This design was run with a modified .lib file in place of the original IHP SG13G2 PDK's. Gate delays, capacitances and power were changed (see the excerpt below), so these are not the results of the original IHP SG13G2. The PDK's .lef, .gds and wire RC files are unchanged.

File: src/rtl/pipelined_cla_adder.sv
`default_nettype none
// ============================================================================
// Module   : pipelined_cla_adder
// Purpose  : Pipelined carry-lookahead adder/subtractor. A DATA_WIDTH add is
//            cut into STAGES slices; each slice is built from BLOCK_WIDTH-bit
//            generate/propagate groups joined by a group-level lookahead. The
//            carry between slices is registered. A single global advance
//            signal moves the whole pipe, giving valid/ready backpressure.
// Ports    : i_clk, i_rst        clock, synchronous active-high reset
//            i_valid/o_in_ready  input handshake
//            i_data_one/two      operands A and B
//            i_carry, i_sub      carry-in, 0 = A+B+cin / 1 = A-B
//            o_valid/i_out_ready output handshake
//            o_data, o_carry     result and carry out of the MSB
//            o_overflow          two's-complement signed overflow
// Revision : 1.0  initial release
// ============================================================================
module pipelined_cla_adder #(
  parameter int DATA_WIDTH  = 32,
  parameter int BLOCK_WIDTH = 4,
  parameter int STAGES      = 2
) (
  input  logic                  i_clk,
  input  logic                  i_rst,
  input  logic                  i_valid,
  output logic                  o_in_ready,
  input  logic [DATA_WIDTH-1:0] i_data_one,
  input  logic [DATA_WIDTH-1:0] i_data_two,
  input  logic                  i_carry,
  input  logic                  i_sub,
  output logic                  o_valid,
  input  logic                  i_out_ready,
  output logic [DATA_WIDTH-1:0] o_data,
  output logic                  o_carry,
  output logic                  o_overflow
);

  localparam int SLICE_W = DATA_WIDTH / STAGES;
  localparam int GROUPS  = SLICE_W / BLOCK_WIDTH;
  localparam int MSB     = DATA_WIDTH - 1;

  // Lookahead carry into position n of a generate/propagate vector:
  //   c[n] = OR_{i<n} (g[i] & p[i+1] & ... & p[n-1]) | (p[0] & ... & p[n-1] & c0)
  // Written as a flat sum of products so no carry ripples position to position.
  function automatic logic carry_la(input logic [SLICE_W-1:0] g,
                                    input logic [SLICE_W-1:0] p,
                                    input logic               c0,
                                    input int                 n);
    logic acc;
    logic term;
    acc = 1'b0;
    for (int i = 0; i < SLICE_W; i++) begin
      if (i < n) begin
        term = g[i];
        for (int m = 0; m < SLICE_W; m++) begin
          if ((m > i) && (m < n)) term = term & p[m];
        end
        acc = acc | term;
      end
    end
    term = c0;
    for (int m = 0; m < SLICE_W; m++) begin
      if (m < n) term = term & p[m];
    end
    return acc | term;
  endfunction

  // Subtraction is A + ~B + 1; i_carry toggles the effective carry-in.
  logic [DATA_WIDTH-1:0] b_eff;
  logic                  cin_eff;
  assign b_eff   = i_sub ? ~i_data_two : i_data_two;
  assign cin_eff = i_carry ^ i_sub;

  // Per-stage state. a_q/b_q are the operand skew registers, s_q the deskew
  // register holding result bits already produced, c_q the inter-slice carry.
  logic [STAGES-1:0][DATA_WIDTH-1:0] a_q;
  logic [STAGES-1:0][DATA_WIDTH-1:0] b_q;
  logic [STAGES-1:0][DATA_WIDTH-1:0] s_q;
  logic [STAGES-1:0]                 c_q;
  logic [STAGES-1:0]                 v_q;
  logic                              ovf_q;
  logic                              ovf_d;

  logic [STAGES-1:0][SLICE_W-1:0]    slice_sum;
  logic [STAGES-1:0]                 slice_cout;

  logic adv;
  logic accept;
  assign adv        = ~v_q[STAGES-1] | i_out_ready;
  assign o_in_ready = adv & ~i_rst;
  assign accept     = i_valid & o_in_ready;

  for (genvar k = 0; k < STAGES; k++) begin : g_stage
    logic [SLICE_W-1:0] op_a;
    logic [SLICE_W-1:0] op_b;
    logic               op_c;
    logic [SLICE_W-1:0] bg;
    logic [SLICE_W-1:0] bp;
    logic [SLICE_W-1:0] gv;
    logic [SLICE_W-1:0] pv;
    logic [SLICE_W-1:0] ggv;
    logic [SLICE_W-1:0] gpv;
    logic [GROUPS-1:0]  grp_g;
    logic [GROUPS-1:0]  grp_p;
    logic [GROUPS:0]    grp_c;
    logic [SLICE_W-1:0] sum;

    if (k == 0) begin : g_head
      assign op_a = i_data_one[SLICE_W-1:0];
      assign op_b = b_eff[SLICE_W-1:0];
      assign op_c = cin_eff;
    end else begin : g_tail
      assign op_a = a_q[k-1][k*SLICE_W +: SLICE_W];
      assign op_b = b_q[k-1][k*SLICE_W +: SLICE_W];
      assign op_c = c_q[k-1];
    end

    always_comb begin
      bg    = op_a & op_b;
      bp    = op_a ^ op_b;
      gv    = '0;
      pv    = '0;
      ggv   = '0;
      gpv   = '0;
      grp_g = '0;
      grp_p = '0;
      grp_c = '0;
      sum   = '0;
      // Group generate/propagate.
      for (int j = 0; j < GROUPS; j++) begin
        gv = '0;
        pv = '0;
        gv[BLOCK_WIDTH-1:0] = bg[j*BLOCK_WIDTH +: BLOCK_WIDTH];
        pv[BLOCK_WIDTH-1:0] = bp[j*BLOCK_WIDTH +: BLOCK_WIDTH];
        grp_g[j] = carry_la(gv, pv, 1'b0, BLOCK_WIDTH);
        grp_p[j] = &pv[BLOCK_WIDTH-1:0];
      end
      // Group-level lookahead across the slice.
      ggv[GROUPS-1:0] = grp_g;
      gpv[GROUPS-1:0] = grp_p;
      for (int j = 0; j <= GROUPS; j++) begin
        grp_c[j] = carry_la(ggv, gpv, op_c, j);
      end
      // Bit carries inside each group, seeded by that group's carry-in.
      for (int j = 0; j < GROUPS; j++) begin
        gv = '0;
        pv = '0;
        gv[BLOCK_WIDTH-1:0] = bg[j*BLOCK_WIDTH +: BLOCK_WIDTH];
        pv[BLOCK_WIDTH-1:0] = bp[j*BLOCK_WIDTH +: BLOCK_WIDTH];
        for (int t = 0; t < BLOCK_WIDTH; t++) begin
          sum[j*BLOCK_WIDTH + t] = bp[j*BLOCK_WIDTH + t] ^ carry_la(gv, pv, grp_c[j], t);
        end
      end
    end

    assign slice_sum[k]  = sum;
    assign slice_cout[k] = grp_c[GROUPS];
  end

  // Overflow needs the operand sign bits as seen by the final slice.
  logic a_msb;
  logic b_msb;
  if (STAGES == 1) begin : g_ovf_direct
    assign a_msb = i_data_one[MSB];
    assign b_msb = b_eff[MSB];
  end else begin : g_ovf_skew
    assign a_msb = a_q[STAGES-2][MSB];
    assign b_msb = b_q[STAGES-2][MSB];
  end
  assign ovf_d = (a_msb == b_msb) && (slice_sum[STAGES-1][SLICE_W-1] != a_msb);

  always_ff @(posedge i_clk) begin
    if (i_rst) begin
      a_q   <= '0;
      b_q   <= '0;
      s_q   <= '0;
      c_q   <= '0;
      v_q   <= '0;
      ovf_q <= 1'b0;
    end else if (adv) begin
      v_q[0]              <= accept;
      a_q[0]              <= i_data_one;
      b_q[0]              <= b_eff;
      s_q[0]              <= '0;
      s_q[0][SLICE_W-1:0] <= slice_sum[0];
      c_q[0]              <= slice_cout[0];
      for (int k = 1; k < STAGES; k++) begin
        v_q[k]                        <= v_q[k-1];
        a_q[k]                        <= a_q[k-1];
        b_q[k]                        <= b_q[k-1];
        s_q[k]                        <= s_q[k-1];
        s_q[k][k*SLICE_W +: SLICE_W]  <= slice_sum[k];
        c_q[k]                        <= slice_cout[k];
      end
      ovf_q <= ovf_d;
    end
  end

  assign o_valid    = v_q[STAGES-1];
  assign o_data     = s_q[STAGES-1];
  assign o_carry    = c_q[STAGES-1];
  assign o_overflow = ovf_q;

  // Consumed operand bits and the last stage's skew copy are never read.
  logic unused_skew_bits;
  assign unused_skew_bits = ^{a_q, b_q};

endmodule
`default_nettype wire

File: config.mk
export PLATFORM = ihp-sg13g2
export DESIGN_NAME = pipelined_cla_adder
export DESIGN_NICKNAME = d
export VERILOG_FILES = /design/src/rtl/pipelined_cla_adder.sv
export SDC_FILE = /design/constraint.sdc
export NUM_CORES = 1
export LEC_CHECK = 0
export BUFFER_PORTS_ARGS = -buffer_cell sg13g2_buf_2
export CELL_PAD_IN_SITES_DETAIL_PLACEMENT = 1
export CELL_PAD_IN_SITES_GLOBAL_PLACEMENT = 2
export CORE_UTILIZATION = 40
export CTS_BUF_LIST = sg13g2_buf_4
export CTS_CLUSTER_DIAMETER = 80
export DETAILED_ROUTE_END_ITERATION = 10
export LIB_FILES = /design/modified/sg13g2_stdcell_typ_1p20V_25C.lib
export PLACE_DENSITY_LB_ADDON = 0.1
export SYNTH_ARGS = -nofsm -noshare
export SYNTH_HDL_FRONTEND = slang
export SYNTH_SLANG_ARGS = --single-unit
File: constraint.sdc
create_clock -name i_clk -period 5.4 [get_ports i_clk]
set_input_delay 0.81 -clock i_clk [delete_from_list [all_inputs] [get_ports i_clk]]
set_output_delay 0.81 -clock i_clk [all_outputs]
set_load 0.01 [all_outputs]
File: ihp-sg13g2_excerpts/config.mk
# Some lines of ihp-sg13g2/config.mk
# The design's config.mk overrides what is set with ?=.
export DONT_USE_CELLS += \
sg13g2_lgcp_1 \
sg13g2_sighold \
sg13g2_slgcp_1 \
sg13g2_dfrbp_2
export CORE_MARGIN ?= 17.5
export PLACE_DENSITY ?= 0.65
export MIN_ROUTING_LAYER    ?= Metal2
export MAX_ROUTING_LAYER    ?= Metal5
File: ihp-sg13g2_excerpts/tech.lef
# Some lines of ihp-sg13g2/lef/sg13g2_tech.lef
LAYER Metal2
  TYPE ROUTING ;
  DIRECTION VERTICAL ;
  PITCH 0.48 ;
  WIDTH 0.20 ;
END Metal2
LAYER Metal3
  TYPE ROUTING ;
  DIRECTION HORIZONTAL ;
  PITCH 0.42 ;
  WIDTH 0.20 ;
END Metal3
LAYER Metal4
  TYPE ROUTING ;
  DIRECTION VERTICAL ;
  PITCH 0.48 ;
  WIDTH 0.20 ;
END Metal4
LAYER Metal5
  TYPE ROUTING ;
  DIRECTION HORIZONTAL ;
  PITCH 0.42 ;
  WIDTH 0.20 ;
END Metal5
# Some lines of ihp-sg13g2/lef/sg13g2_stdcell.lef
SITE CoreSite
  CLASS CORE ;
  SIZE 0.48 BY 3.78 ;
END CoreSite
File: ihp-sg13g2_excerpts/setRC.tcl
# Some lines of ihp-sg13g2/setRC.tcl
# kohm/um and pF/um, for estimates until the routed wires are extracted.
set_layer_rc -layer Metal2 -resistance 2.53519E-03 -capacitance 1.69121E-04
set_layer_rc -layer Metal3 -resistance 1.54329E-03 -capacitance 1.82832E-04
set_layer_rc -layer Metal4 -resistance 6.31424E-04 -capacitance 1.66454E-04
set_layer_rc -layer Metal5 -resistance 6.84051E-04 -capacitance 8.57431E-05
set_wire_rc -signal -resistance 2.07259E-03 -capacitance 1.73072E-04
set_wire_rc -clock -resistance 2.48603E-03 -capacitance 1.44812E-04
File: ihp-sg13g2_excerpts/modified/cells.lib
/* modified .lib (not the original values) */
/* Excerpt of the modified library that the flow read. Cells: for some kinds of gate, the type with
   the most total area after synthesis of run 1. Some cells of the worst setup path after layout of
   run 1 are included. Delay tables are given for some arcs of that path, cut to the rows and
   columns near its slews and loads. Of an arc's conditions, only those that set its delay on the
   path are kept. Further tables are examples, with their first few index points only. Other cells,
   attributes and tables are omitted. */
/* /design/modified/sg13g2_stdcell_typ_1p20V_25C.lib (modified) */
library (sg13g2_stdcell_typ_1p20V_25C) {
  delay_model : table_lookup;
  capacitive_load_unit (1,pf);
  leakage_power_unit : "1pW";
  time_unit : "1ns";
  voltage_unit : "1V";
  nom_voltage : 1.2;
  power_lut_template (POWER_7x7ds1) {
    variable_1 : input_transition_time;
    variable_2 : total_output_net_capacitance;
  }
  lu_table_template (TIMING_DELAY_7x7ds1) {
    variable_1 : input_net_transition;
    variable_2 : total_output_net_capacitance;
  }
  power_lut_template (passive_POWER_7x1ds1) {
    variable_1 : input_transition_time;
  }
  cell (sg13g2_a21oi_1) {
    area : 9.072;
    cell_leakage_power : 183.163;
    pin (Y) {
      direction : "output";
      function : "!((A1*A2)+B1)";
      max_capacitance : 0.3;
    }
    pin (A1) {
      direction : "input";
      capacitance : 0.00358656;
    }
    pin (A2) {
      direction : "input";
      capacitance : 0.00362889;
    }
    pin (B1) {
      direction : "input";
      capacitance : 0.00342517;
    }
  }
  cell (sg13g2_a221oi_1) {
    area : 14.5152;
    pin (Y) {
      direction : "output";
      function : "!((A1*A2)+(B1*B2)+C1)";
      max_capacitance : 0.3;
      timing () {
        related_pin : "B2";
        timing_sense : negative_unate;
        timing_type : combinational;
        when : "(A1 * !A2 * B1 * !C1)";
        cell_rise (TIMING_DELAY_7x7ds1) {
          index_1 ("0.174, 0.3294, 0.6408");
          index_2 ("0.001, 0.0234");
          values ( \
            "0.245683, 0.568372", \
            "0.296492, 0.648943", \
            "0.36621, 0.789516" \
          );
        }
      }
    }
    pin (A1) {
      direction : "input";
      capacitance : 0.00353019;
    }
    pin (A2) {
      direction : "input";
      capacitance : 0.00357294;
    }
    pin (B1) {
      direction : "input";
      capacitance : 0.00348019;
    }
    pin (B2) {
      direction : "input";
      capacitance : 0.0035945;
    }
    pin (C1) {
      direction : "input";
      capacitance : 0.00339852;
    }
  }
  cell (sg13g2_and2_1) {
    area : 9.072;
    cell_leakage_power : 249.074;
    pin (X) {
      direction : "output";
      function : "(A*B)";
      max_capacitance : 0.3;
      timing () {
        related_pin : "A";
        timing_sense : positive_unate;
        timing_type : combinational;
        cell_rise (TIMING_DELAY_7x7ds1) {
          index_1 ("0.0186, 0.0966, 0.174");
          index_2 ("0.001, 0.0234, 0.039");
          values ( \
            "0.103424, 0.210728, 0.278905", \
            "0.15364, 0.262462, 0.33052", \
            "0.186593, 0.296704, 0.365115" \
          );
        }
      }
    }
    pin (A) {
      direction : "input";
      capacitance : 0.00353416;
    }
    pin (B) {
      direction : "input";
      capacitance : 0.00352521;
    }
  }
  cell (sg13g2_buf_1) {
    area : 7.2576;
    cell_leakage_power : 176.507;
    pin (X) {
      direction : "output";
      function : "A";
      max_capacitance : 0.3;
    }
    pin (A) {
      direction : "input";
      capacitance : 0.00224076;
    }
  }
  cell (sg13g2_buf_2) {
    area : 9.072;
    pin (X) {
      direction : "output";
      function : "A";
      max_capacitance : 0.6;
      timing () {
        related_pin : "A";
        timing_sense : positive_unate;
        timing_type : combinational;
        cell_rise (TIMING_DELAY_7x7ds1) {
          index_1 ("0.0186, 0.0966");
          index_2 ("0.001, 0.0468");
          values ( \
            "0.0852238, 0.191827", \
            "0.142133, 0.250379" \
          );
        }
      }
    }
    pin (A) {
      direction : "input";
      capacitance : 0.00259307;
    }
  }
  cell (sg13g2_dfrbpq_1) {
    area : 48.9888;
    cell_leakage_power : 1051.66;
    pin (Q) {
      direction : "output";
      function : "IQ";
      max_capacitance : 0.3;
      timing () {
        related_pin : "CLK";
        timing_sense : non_unate;
        timing_type : rising_edge;
        cell_rise (TIMING_DELAY_7x7ds1) {
          index_1 ("0.0186, 0.0966");
          index_2 ("0.001, 0.0234, 0.039");
          values ( \
            "0.178196, 0.252574, 0.301954", \
            "0.221027, 0.29606, 0.345573" \
          );
        }
      }
    }
    pin (CLK) {
      direction : "input";
      capacitance : 0.00335131;
      internal_power () {
        rise_power (passive_POWER_7x1ds1) {
          index_1 ("0.0186, 0.0966, 0.174");
          values ( \
            "0.00972118, 0.00938124, 0.00940447" \
          );
        }
      }
    }
    pin (D) {
      direction : "input";
      capacitance : 0.00171774;
    }
    pin (RESET_B) {
      direction : "input";
      capacitance : 0.00615486;
    }
    ff (IQ,IQN) {
      clear : "RESET_B'";
      clocked_on : "CLK";
      next_state : "D";
    }
  }
  cell (sg13g2_inv_1) {
    area : 5.4432;
    cell_leakage_power : 143.647;
    pin (Y) {
      direction : "output";
      function : "!(A)";
      max_capacitance : 0.3;
      timing () {
        related_pin : "A";
        timing_sense : negative_unate;
        timing_type : combinational;
        cell_rise (TIMING_DELAY_7x7ds1) {
          index_1 ("0.0186, 0.0966");
          index_2 ("0.001, 0.0234");
          values ( \
            "0.031464, 0.129892", \
            "0.0609451, 0.19489" \
          );
        }
      }
    }
    pin (A) {
      direction : "input";
      capacitance : 0.00407178;
    }
  }
  cell (sg13g2_mux2_1) {
    area : 18.144;
    cell_leakage_power : 300.534;
    pin (X) {
      direction : "output";
      function : "(!S*A0)+(S*A1)";
      max_capacitance : 0.3;
      timing () {
        related_pin : "A0";
        timing_sense : positive_unate;
        timing_type : combinational;
        cell_rise (TIMING_DELAY_7x7ds1) {
          index_1 ("0.0186, 0.0966");
          index_2 ("0.001, 0.0234");
          values ( \
            "0.100314, 0.189982", \
            "0.145406, 0.235497" \
          );
        }
      }
    }
    pin (A0) {
      direction : "input";
      capacitance : 0.00378155;
    }
    pin (A1) {
      direction : "input";
      capacitance : 0.00392307;
    }
    pin (S) {
      direction : "input";
      capacitance : 0.00686842;
    }
  }
  cell (sg13g2_nand2_1) {
    area : 7.2576;
    cell_leakage_power : 176.303;
    pin (Y) {
      direction : "output";
      function : "!(A*B)";
      max_capacitance : 0.3;
      internal_power () {
        related_pin : "B";
        rise_power (POWER_7x7ds1) {
          index_1 ("0.0186, 0.0966");
          index_2 ("0.001, 0.0234, 0.039");
          values ( \
            "0.00304986, 0.00328054, 0.00324195", \
            "0.00281134, 0.0030677, 0.00307582" \
          );
        }
      }
    }
    pin (A) {
      direction : "input";
      capacitance : 0.00288593;
    }
    pin (B) {
      direction : "input";
      capacitance : 0.00297812;
    }
  }
  cell (sg13g2_nand3_1) {
    area : 9.072;
    pin (Y) {
      direction : "output";
      function : "!(A*B*C)";
      max_capacitance : 0.3;
      timing () {
        related_pin : "B";
        timing_sense : negative_unate;
        timing_type : combinational;
        cell_fall (TIMING_DELAY_7x7ds1) {
          index_1 ("0.0966, 0.174");
          index_2 ("0.001, 0.0234, 0.039");
          values ( \
            "0.0967471, 0.272139, 0.386173", \
            "0.117653, 0.310625, 0.42665" \
          );
        }
      }
    }
    pin (A) {
      direction : "input";
      capacitance : 0.00287977;
    }
    pin (B) {
      direction : "input";
      capacitance : 0.00300949;
    }
    pin (C) {
      direction : "input";
      capacitance : 0.00297917;
    }
  }
  cell (sg13g2_nor2_1) {
    area : 7.2576;
    cell_leakage_power : 142.628;
    pin (Y) {
      direction : "output";
      function : "!(A+B)";
      max_capacitance : 0.3;
      timing () {
        related_pin : "B";
        timing_sense : negative_unate;
        timing_type : combinational;
        cell_rise (TIMING_DELAY_7x7ds1) {
          index_1 ("0.0186, 0.0966, 0.174, 0.3294");
          index_2 ("0.001, 0.0234");
          values ( \
            "0.056001, 0.265257", \
            "0.0921429, 0.321037", \
            "0.111665, 0.373589", \
            "0.138308, 0.465888" \
          );
        }
      }
    }
    pin (A) {
      direction : "input";
      capacitance : 0.0031319;
    }
    pin (B) {
      direction : "input";
      capacitance : 0.00300663;
    }
  }
  cell (sg13g2_o21ai_1) {
    area : 9.072;
    cell_leakage_power : 211.489;
    pin (Y) {
      direction : "output";
      function : "!((A1+A2)*B1)";
      max_capacitance : 0.3;
      timing () {
        related_pin : "A2";
        timing_sense : negative_unate;
        timing_type : combinational;
        cell_rise (TIMING_DELAY_7x7ds1) {
          index_1 ("0.0186, 0.0966, 0.174");
          index_2 ("0.001, 0.0234, 0.039");
          values ( \
            "0.0853863, 0.315891, 0.472655", \
            "0.12833, 0.367908, 0.525185", \
            "0.158471, 0.418721, 0.576637" \
          );
        }
      }
    }
    pin (A1) {
      direction : "input";
      capacitance : 0.00404586;
    }
    pin (A2) {
      direction : "input";
      capacitance : 0.00400872;
    }
    pin (B1) {
      direction : "input";
      capacitance : 0.00385156;
    }
  }
  cell (sg13g2_or2_1) {
    area : 9.072;
    cell_leakage_power : 195.321;
    pin (X) {
      direction : "output";
      function : "(A+B)";
      max_capacitance : 0.3;
      timing () {
        related_pin : "B";
        timing_sense : positive_unate;
        timing_type : combinational;
        cell_fall (TIMING_DELAY_7x7ds1) {
          index_1 ("0.0186, 0.0966");
          index_2 ("0.001, 0.0234");
          values ( \
            "0.126444, 0.221669", \
            "0.173426, 0.269923" \
          );
        }
      }
    }
    pin (A) {
      direction : "input";
      capacitance : 0.00288844;
    }
    pin (B) {
      direction : "input";
      capacitance : 0.00268763;
    }
  }
  cell (sg13g2_tiehi) {
    area : 7.2576;
    cell_leakage_power : 77.2279;
    pin (L_HI) {
      direction : "output";
      function : "1";
    }
  }
  cell (sg13g2_xnor2_1) {
    area : 14.5152;
    cell_leakage_power : 436.278;
    pin (Y) {
      direction : "output";
      function : "!(A^B)";
      max_capacitance : 0.3;
      internal_power () {
        related_pin : "B";
        rise_power (POWER_7x7ds1) {
          index_1 ("0.0186, 0.0966");
          index_2 ("0.001, 0.0234, 0.039");
          values ( \
            "0.0131252, 0.0130706, 0.0127729", \
            "0.0125688, 0.0128289, 0.0127657" \
          );
        }
      }
    }
    pin (A) {
      direction : "input";
      capacitance : 0.00713967;
    }
    pin (B) {
      direction : "input";
      capacitance : 0.00646215;
    }
  }
  cell (sg13g2_xor2_1) {
    area : 14.5152;
    pin (X) {
      direction : "output";
      function : "(A^B)";
      max_capacitance : 0.3;
      timing () {
        related_pin : "A";
        timing_sense : positive_unate;
        timing_type : combinational;
        when : "!B";
        cell_rise (TIMING_DELAY_7x7ds1) {
          index_1 ("0.0966, 0.174, 0.3294");
          index_2 ("0.0234, 0.039");
          values ( \
            "0.261175, 0.359104", \
            "0.287396, 0.385132", \
            "0.326269, 0.423754" \
          );
        }
      }
    }
    pin (A) {
      direction : "input";
      capacitance : 0.00729649;
    }
    pin (B) {
      direction : "input";
      capacitance : 0.00652222;
    }
  }
}
The following results are with the modified .lib, not the original.
# Cells and area after synthesis of run 1, for the excerpt's cell types
synth_cell_usage:
  columns: ["cell", "count", "total_area_um2"]
  rows:
  - ["dfrbpq_1", 85, 4164.0]
  - ["nand2_1", 128, 929.0]
  - ["xnor2_1", 54, 783.8]
  - ["a21oi_1", 80, 725.8]
  - ["buf_1", 93, 675.0]
  - ["nor2_1", 91, 660.4]
  - ["xor2_1", 33, 479.0]
  - ["o21ai_1", 41, 372.0]
  - ["nand3_1", 19, 172.4]
  - ["inv_1", 25, 136.1]
  - ["a221oi_1", 7, 101.6]
  - ["and2_1", 11, 99.8]
  - ["or2_1", 9, 81.6]
  - ["buf_2", 6, 54.4]
  - ["mux2_1", 3, 54.4]
  - ["tiehi", 1, 7.3]
  - ["other types (17)", 136, 1472.7]
  - ["all cells", 822, 10969.3]

# Slew, load and delay along the final worst setup path of run 1
# With extracted wires. A load is pins plus wire; the timer also models wire resistance, so a delay can differ from the table's value at that load.
layout_path_start:
  kind: "input to register"
  input_arrival_ns: 0.8100
layout_path_arcs:
  columns: ["cell", "pins", "edges", "input_wire_delay_ns", "input_slew_ns", "fanout", "load_pF", "cell_delay_ns"]
  rows:
  - ["buf_2", "A to X", "rise to rise", 0.0000, 0.0001, 5, 0.0248, 0.1268]
  - ["buf_1", "A to X", "rise to rise", 0.0004, 0.0905, 7, 0.0420, 0.3011]
  - ["buf_1", "A to X", "rise to rise", 0.0012, 0.2676, 3, 0.0199, 0.2722]
  - ["xor2_1", "A to X", "rise to rise", 0.0003, 0.1392, 5, 0.0251, 0.2861]
  - ["xor2_1", "B to X", "rise to rise", 0.0002, 0.2490, 3, 0.0142, 0.2376]
  - ["nand3_1", "B to Y", "rise to fall", 0.0001, 0.1665, 1, 0.0032, 0.1346]
  - ["or2_1", "B to X", "fall to fall", 0.0000, 0.0834, 4, 0.0199, 0.2463]
  - ["o21ai_1", "A2 to Y", "fall to rise", 0.0002, 0.1185, 6, 0.0328, 0.4770]
  - ["o21ai_1", "B1 to Y", "rise to fall", 0.0004, 0.5317, 8, 0.0403, 0.5867]
  - ["nand4_1", "A to Y", "fall to rise", 0.0004, 0.4719, 1, 0.0040, 0.1366]
  - ["nand4_1", "B to Y", "rise to fall", 0.0000, 0.1294, 3, 0.0191, 0.3146]
  - ["a221oi_1", "B2 to Y", "fall to rise", 0.0003, 0.2969, 1, 0.0069, 0.3773]
  - ["a22oi_1", "B2 to Y", "rise to fall", 0.0001, 0.2741, 1, 0.0041, 0.1688]
  - ["nor2_1", "B to Y", "fall to rise", 0.0000, 0.1519, 1, 0.0022, 0.1190]
layout_capture:
  t_arrival_ns: 4.5985
  required_ns: 5.7241
  slack_ns: 1.1256

The following results are with the modified .lib, not the original.
==> reports/qor.csv, run 1 <==
metric,value,unit
failing checks,max-fanout violations,
design area,12510,µm²
sequential area share after synthesis,37.96,%
crit-path max cell delay,0.59,ns
crit path from,i_sub,
Die ar.,40240,µm²
Slowest cell on crit path,o21ai_1,
clk buf depth,2,
RSZ-0062 raised after global routing,no,
FF-to-FF Start,a_q[17],
dominant cells by area after synthesis,"dfrbpq_1 (38%), nand2_1 (8.5%), xnor2_1 (7.1%), a21oi_1 (6.6%), buf_1 (6.2%)",
type of origin of the critical path,input pin,
drt drc,0,
Final Skew,0.01781,ns
crit-path cells,buf_2 -> buf_1 -> buf_1 -> xor2_1 -> xor2_1 -> nand3_1 -> or2_1 -> o21ai_1 -> o21ai_1 -> nand4_1 -> nand4_1 -> a221oi_1 -> a22oi_1 -> nor2_1,
end of the critical path,c_q[0],
crit path capture type,register,
critical path depth,14,
Yosys reg bits,85,
critical path type,in -> reg,
routability congestion estimate,0.5192,
grt ovf,0,
"Cell Area, Synth",10970,µm²
vias after detailed routing,5376,
# IOs,106,
period utilization,79.16,%
post-route ant nets,0,
max-cap viol count,0,
sequential power share,55.7,%
Clk network pwr share,23.0,%
final WL,22280,µm
drt pass-1 iters,4,
GRT Total Usage,7.452,%
"most common cell after layout, fill and taps aside",nand2_1,
Num CTS Buffers,17,
Placed Area,12110,µm²
post-synth top area share,37.96,%
Sw Share,24.18,%
Routed wire per std cell,22.55,µm
R2R setup slack,2.49,ns
CTS tree,done,
Slew headroom,74.11,%
largest net degree at the start of global routing,17,
fmax,234.0,MHz
standard-cell rows,43,
fin util,46.63,%
leakage power,1213,nW
post-cts sizing count,0,
DR vias/cell,5.441,
layout cell share with drive strength beyond 1,14.07,%
Power Internal,0.001149,W
worst slew pin tran,0.6492,ns
Nets,1049,
Final TNS setup,0,ns
post-synth cell types,33,
Mean Syn Cell Area,13.35,µm²
clk root buf,buf_4,
postcts setup bufs,0,
Fillers,1991,
Post-Synthesis Cells,822,
FF-to-FF path depth,11,
core region area,26840,µm²
power share of the combinational group,21.3,%
Top delay family on crit path,compound AO/OA/AOI/OAI gates,
Max H-tree Level,4,
Worst-path clk slew,0.09,ns
"commonest non-fill, non-tap cells in the layout","nand2_1 (128), buf_2 (107), nor2_1 (91), dfrbpq_1 (85), tiehi (85)",
Crit Reg-Reg Endpoint,o_overflow,
Starting Density,40.87,%
Tapcells,0,
P&R area growth vs syn,14.08,%
YS warnings,1,
Die Y,200.6,µm
DPL Wire Length,18340,µm
Critical Path Fanout Max,8,
Final Critical Period,4.274,ns
Ant. Diodes,0,
sw power,0.0003667,W
max-fanout violation count,1,
IO buf count,105,
Final Hold Viols,0,
WP data required,5.72,ns
Die W,200.6,µm
outcome,finished with violations,
Pins Over Slew Limit,0,
worst path arrival time,4.60,ns
Finish-stage setup viols,0,
clock sink total,85,
vias in the first global route,5808,
Main synth FF type,dfrbpq_1,
crit path buf inv count,3,
pwr dens,121.2,nW/µm²
post-synth top area cell,dfrbpq_1,
Worst VDD drop,1.546,mV
global-route wire length before repair,35760,µm
initial antenna violation count,0,
worst hold path class,reg -> reg,
Hold Buf Count CTS,0,
DRT iter0 DRCs,224,
latest clock arrival within the worst-skew pair,0.48,ns
[layout make-up]
cell class	count	area, µm²	share of cell area, %
clock buffer	28	406.4	3.248
tie	85	616.9	4.930
sequential	85	4164	33.28
timing repair buffer	157	1334	10.66
inverter	25	136.1	1.087
multi-input combinational	608	5857	46.80
[layer usage]
layer | global-route usage, % | wire length, µm | vias to the layer above
Metal1 | - | - | 2974
Metal2 | 19.53 | 12950 | 2372
Metal3 | 11.16 | 9189 | 30
Metal4 | 0 | 133 | 0
Metal5 | 0 | 0 | -
[synth_stat cells, types with 6 or more instances]
cell type / instances
a22oi_1: 16
a221oi_1: 7
o21ai_1: 41
dfrbpq_1: 85
nand4_1: 6
nand3b_1: 6
inv_1: 25
buf_1: 93
nand2_1: 128
or2_1: 9
buf_2: 6
a21oi_1: 80
nand3_1: 19
nor2b_1: 15
nor3_1: 40
and2_1: 11
a21o_1: 15
xor2_1: 33
nor2_1: 91
xnor2_1: 54
nand2b_1: 18
[sequential cells by signal, indices dropped and copies added, names as in the netlist]
signal	count
v_q	2
b_msb	1
c_q	2
b_q	15
s_q	16
a_msb	1
o_data	32
a_q	15
o_overflow	1
[power by group through the flow]
stage          Sequential (W)  Clock (W)  Combinational, W
2_1_floorplan        0.000845          0          0.000263
3_3_place_gp         0.000860          0          0.000317
3_5_place_dp         0.000862          0          0.000325
4_1_cts              0.000845   0.000363          0.000326
5_1_grt              0.000849   0.000386          0.000359
6_report             0.000844   0.000349          0.000323
[cell families after synthesis]
family | after synthesis | synth area share (%)
xor gates and xnor gates | 87 | 11.51
AOI/OAI and AO/OA | 160 | 14.38
muxes | 3 | 0.4962
other | 1 | 0.06616
buffers and inverters | 128 | 8.585
DFF | 85 | 37.96
and+or+nand+nor | 358 | 26.99
[per-stage QoR]
step | hold slack (ns) | power (W) | worst slack, ns | instances
5_1_grt | 0.4218 | 0.001594 | 0.7599 | 988
3_3_place_gp | 0.3626 | 0.001176 | 0.7629 | 960
3_5_place_dp | 0.3724 | 0.001187 | 0.6430 | 960
2_1_floorplan | 0.3477 | 0.001108 | 1.591 | 906
6_report | 0.3934 | 0.001517 | 1.126 | 988
4_1_cts | 0.3984 | 0.001534 | 1.168 | 988
[worst min-delay path by stage]
stage | end | cells after the start | startpoint | slack (ns)
final | o_data[12] | 2 | o_data[12] | 0.39
after global routing | o_data[7] | 2 | s_q[7] | 0.42
after CTS | s_q[9] | 2 | s_q[9] | 0.40
after detailed placement | o_data[15] | 2 | o_data[15] | 0.37
after global placement | o_data[0] | 2 | o_data[0] | 0.36
after floorplan | o_data[0] | 2 | o_data[0] | 0.35
[worst register-to-register path, delay by kind of cell (launching register included)]
kind               cells  stage delay (ns)
DFF                    1             0.26
AOI/OAI and AO/OA      6             1.43
and+or+nand+nor        5             1.06
Note: power is estimated with default switching activity, not from simulation.
==> run 2, diff against run 1 <==
ABC_AREA = 1   (was not set)
CORE_UTILIZATION = 36   (was 40)
clock period = 4.3 ns   (was 5.4 ns; I/O delays follow)
The following results are with the modified .lib, not the original.
==> reports/qor.csv, run 2 <==
metric,value,unit,change
Final Skew,0.01485,ns,-0.002959 ns
P&R area growth vs syn,19.30,%,
max-cap viol count,0,,unchanged
DR WL Metal4,136,µm,+2.3%
WP data required,4.68,ns,-1.04 ns
Tapcells,0,,unchanged
worst slew pin tran,0.4919,ns,-0.1573 ns
DRT iter0 DRCs,115,,-49%
Slowest cell on crit path,buf_1,,
core region area,24180,µm²,-9.9%
Nets,861,,-18%
Ant. Diodes,0,,unchanged
outcome,finished with violations,,
initial antenna violation count,0,,unchanged
Final Critical Period,3.124,ns,
"most common cell after layout, fill and taps aside",nand2_1,,
Critical Path Fanout Max,8,,unchanged
"commonest non-fill, non-tap cells in the layout","nand2_1 (115), buf_2 (106), dfrbpq_1 (85), tiehi (85), o21ai_1 (82)",,
dominant cells by area after synthesis,"dfrbpq_1 (47%), nand2_1 (9.5%), o21ai_1 (8.4%), xor2_1 (5.4%), inv_1 (4.9%)",,
CTS tree,done,,
routed length on Metal3,7984,µm,-13%
# IOs,106,,unchanged
global-route wire length before repair,27350,µm,-24%
Worst-path clk slew,0.09,ns,about the same
fmax,320.1,MHz,
Hold Buf Count CTS,0,,unchanged
Routed wire per std cell,21.94,µm,-2.7%
post-synth top area cell,dfrbpq_1,,
Yosys reg bits,85,,unchanged
Top delay family on crit path,simple AND/OR/NAND/NOR gates,,
clk buf depth,2,,unchanged
grt ovf,0,,unchanged
Fillers,1802,,-9.5%
sequential area share after synthesis,47.23,%,+9.3 points
Die W,191.5,µm,-4.5%
DR vias/cell,4.869,,-11%
top post-synthesis cells by count,"nand2_1 (115), dfrbpq_1 (85), o21ai_1 (82), inv_1 (79), buf_1 (51)",,
routability congestion estimate,0.5074,,-2.3%
Num CTS Buffers,17,,unchanged
postcts setup bufs,0,,unchanged
Die ar.,36670,µm²,-8.9%
Global Route Metal4 Usage,0,%,unchanged
crit-path cells,buf_2 -> buf_1 -> xor2_1 -> inv_1 -> nor2_1 -> inv_1 -> nand3_1 -> nand3_1 -> nand2_1 -> nand2_2 -> nand2_2 -> nand2_2 -> nand3_1 -> nand3_1 -> nand2_1 -> nand2_2 -> nand2_2 -> nand2_2 -> nand3_1 -> nand3_1 -> nand3b_1 -> nand2b_1 -> nand2b_1 -> inv_1,,
clk root buf,buf_4,,
Top Usage Layer GRT,Metal2,,
Metal2 Use GR,16.21,%,-3.3 points
largest net degree at the start of global routing,17,,unchanged
"count leader, synth",nand2_1,,
max-fanout violation count,1,,unchanged
worst hold path class,reg -> reg,,
Post-Synthesis Cells,608,,-26%
pwr dens,171.8,nW/µm²,+42%
critical path type,in -> reg,,
Starting Density,36.47,%,-4.4 points
Worst VDD drop,1.328,mV,-14%
crit path buf inv count,5,,+2
post-synth top area share,47.23,%,+9.3 points
Mean Syn Cell Area,14.50,µm²,+8.7%
Pins Over Slew Limit,0,,unchanged
DPL Wire Length,14480,µm,-21%
failing checks,max-fanout violations,,
Main synth FF type,dfrbpq_1,,
Die Y,191.5,µm,-4.5%
IO buf count,105,,unchanged
crit path capture type,register,,
post-route ant nets,0,,unchanged
Slew headroom,80.38,%,+6.3 points
final WL,17550,µm,-21%
DP Cell Count,772,,-20%
crit-path max cell delay,0.41,ns,-0.18 ns
Finish-stage setup viols,0,,unchanged
leakage power,1168,nW,-3.7%
worst path arrival time,3.51,ns,-1.09 ns
post-cts sizing count,0,,unchanged
YS warnings,1,,unchanged
RSZ-0062 raised after global routing,no,,
Max H-tree Level,4,,unchanged
drt drc,0,,unchanged
"Cell Area, Synth",8816,µm²,-20%
max FFs per register,32,,unchanged
drt pass-1 iters,4,,unchanged
vias after detailed routing,3895,,-28%
wl on Metal2,9429,µm,-27%
latest clock arrival within the worst-skew pair,0.51,ns,+0.03 ns
clock sink total,85,,unchanged
vias in the first global route,4305,,-26%
Final TNS setup,0,ns,unchanged
Metal3 global-route usage,10.82,%,-0.33 points
layout cell share with drive strength beyond 1,20.63,%,+6.6 points
Post-Layout Cell Count,800,,-19%
type of origin of the critical path,input pin,,
period utilization,72.66,%,
GRT Total Usage,6.623,%,-0.83 points
standard-cell rows,41,,-4.7%
post-synth cell types,25,,-24%
Final Hold Viols,0,,unchanged
run 2: cell type report:
type                            instances  area, µm²  area share (%)
Clock buffer                           28      406.4           3.864
Timing Repair Buffer                  135       1172           11.14
Multi-Input combinational cell        387       3721           35.38
Tie cell                               85      616.9           5.865
Sequential cell                        85       4164           39.59
Inverter                               80      437.3           4.157
run 2: cell families (layout without fill, tap and decap cells):
group                     count (synthesis)  after routing  share of synthesized area [%]
xor gates and xnor gates                 62             62                          10.21
and+or+nand+nor                         218            218                          20.66
buffers and inverters                   135            243                          10.48
DFF                                      85             85                          47.23
other                                     1             85                        0.08232
AOI/OAI and AO/OA                       107            107                          11.34
run 2: worst paths after layout:
check,from,endpoint,slack [ns],cells past startpoint
max,i_sub,c_q[0],1.18,24
min,o_overflow,o_overflow,0.37,2
min reg2reg,o_overflow,o_overflow,0.37,2
max reg2reg,b_q[16],o_data[31],1.26,25
run 2: metrics by stage:
stage	instance area, µm²	hold slack (ns)	total power, W	util (%)	setup slack (ns)
3_3_place_gp	10110	0.3439	0.001384	41.82	0.7390
4_1_cts	10520	0.3577	0.001830	43.50	1.167
6_report	10520	0.3681	0.001807	43.50	1.176
2_1_floorplan	9426	0.3215	0.001304	-	1.244
3_5_place_dp	10110	0.3434	0.001392	41.82	0.6250
5_1_grt	10520	0.3362	0.001896	43.50	0.8222
run 2: where the power goes:
| part | switching (W) | internal, W |
|---|---|---|
| clock network | 0.000212 | 0.000229 |
| registers | 0.0000301 | 0.00102 |
| logic | 0.000162 | 0.000154 |
| total | 0.000405 | 0.00140 |
run 2: worst reg2reg max path: cells and delay by family (launching register included):
family	cells	stage delay [ns]
AND/OR/NAND/NOR	22	2.30
flip-flops	1	0.26
XOR/XNOR	1	0.17
AO/OA/AOI/OAI	1	0.14
buffers and inverters	1	0.04
run 2: metal layers:
| layer | part of all wire [%] | vias to the layer above |
|---|---|---|
| Metal2 | 54 | 1650 |
| Metal1 | - | 2228 |
| Metal4 | 0.77 | 0 |
| Metal5 | 0 | - |
| Metal3 | 45 | 17 |
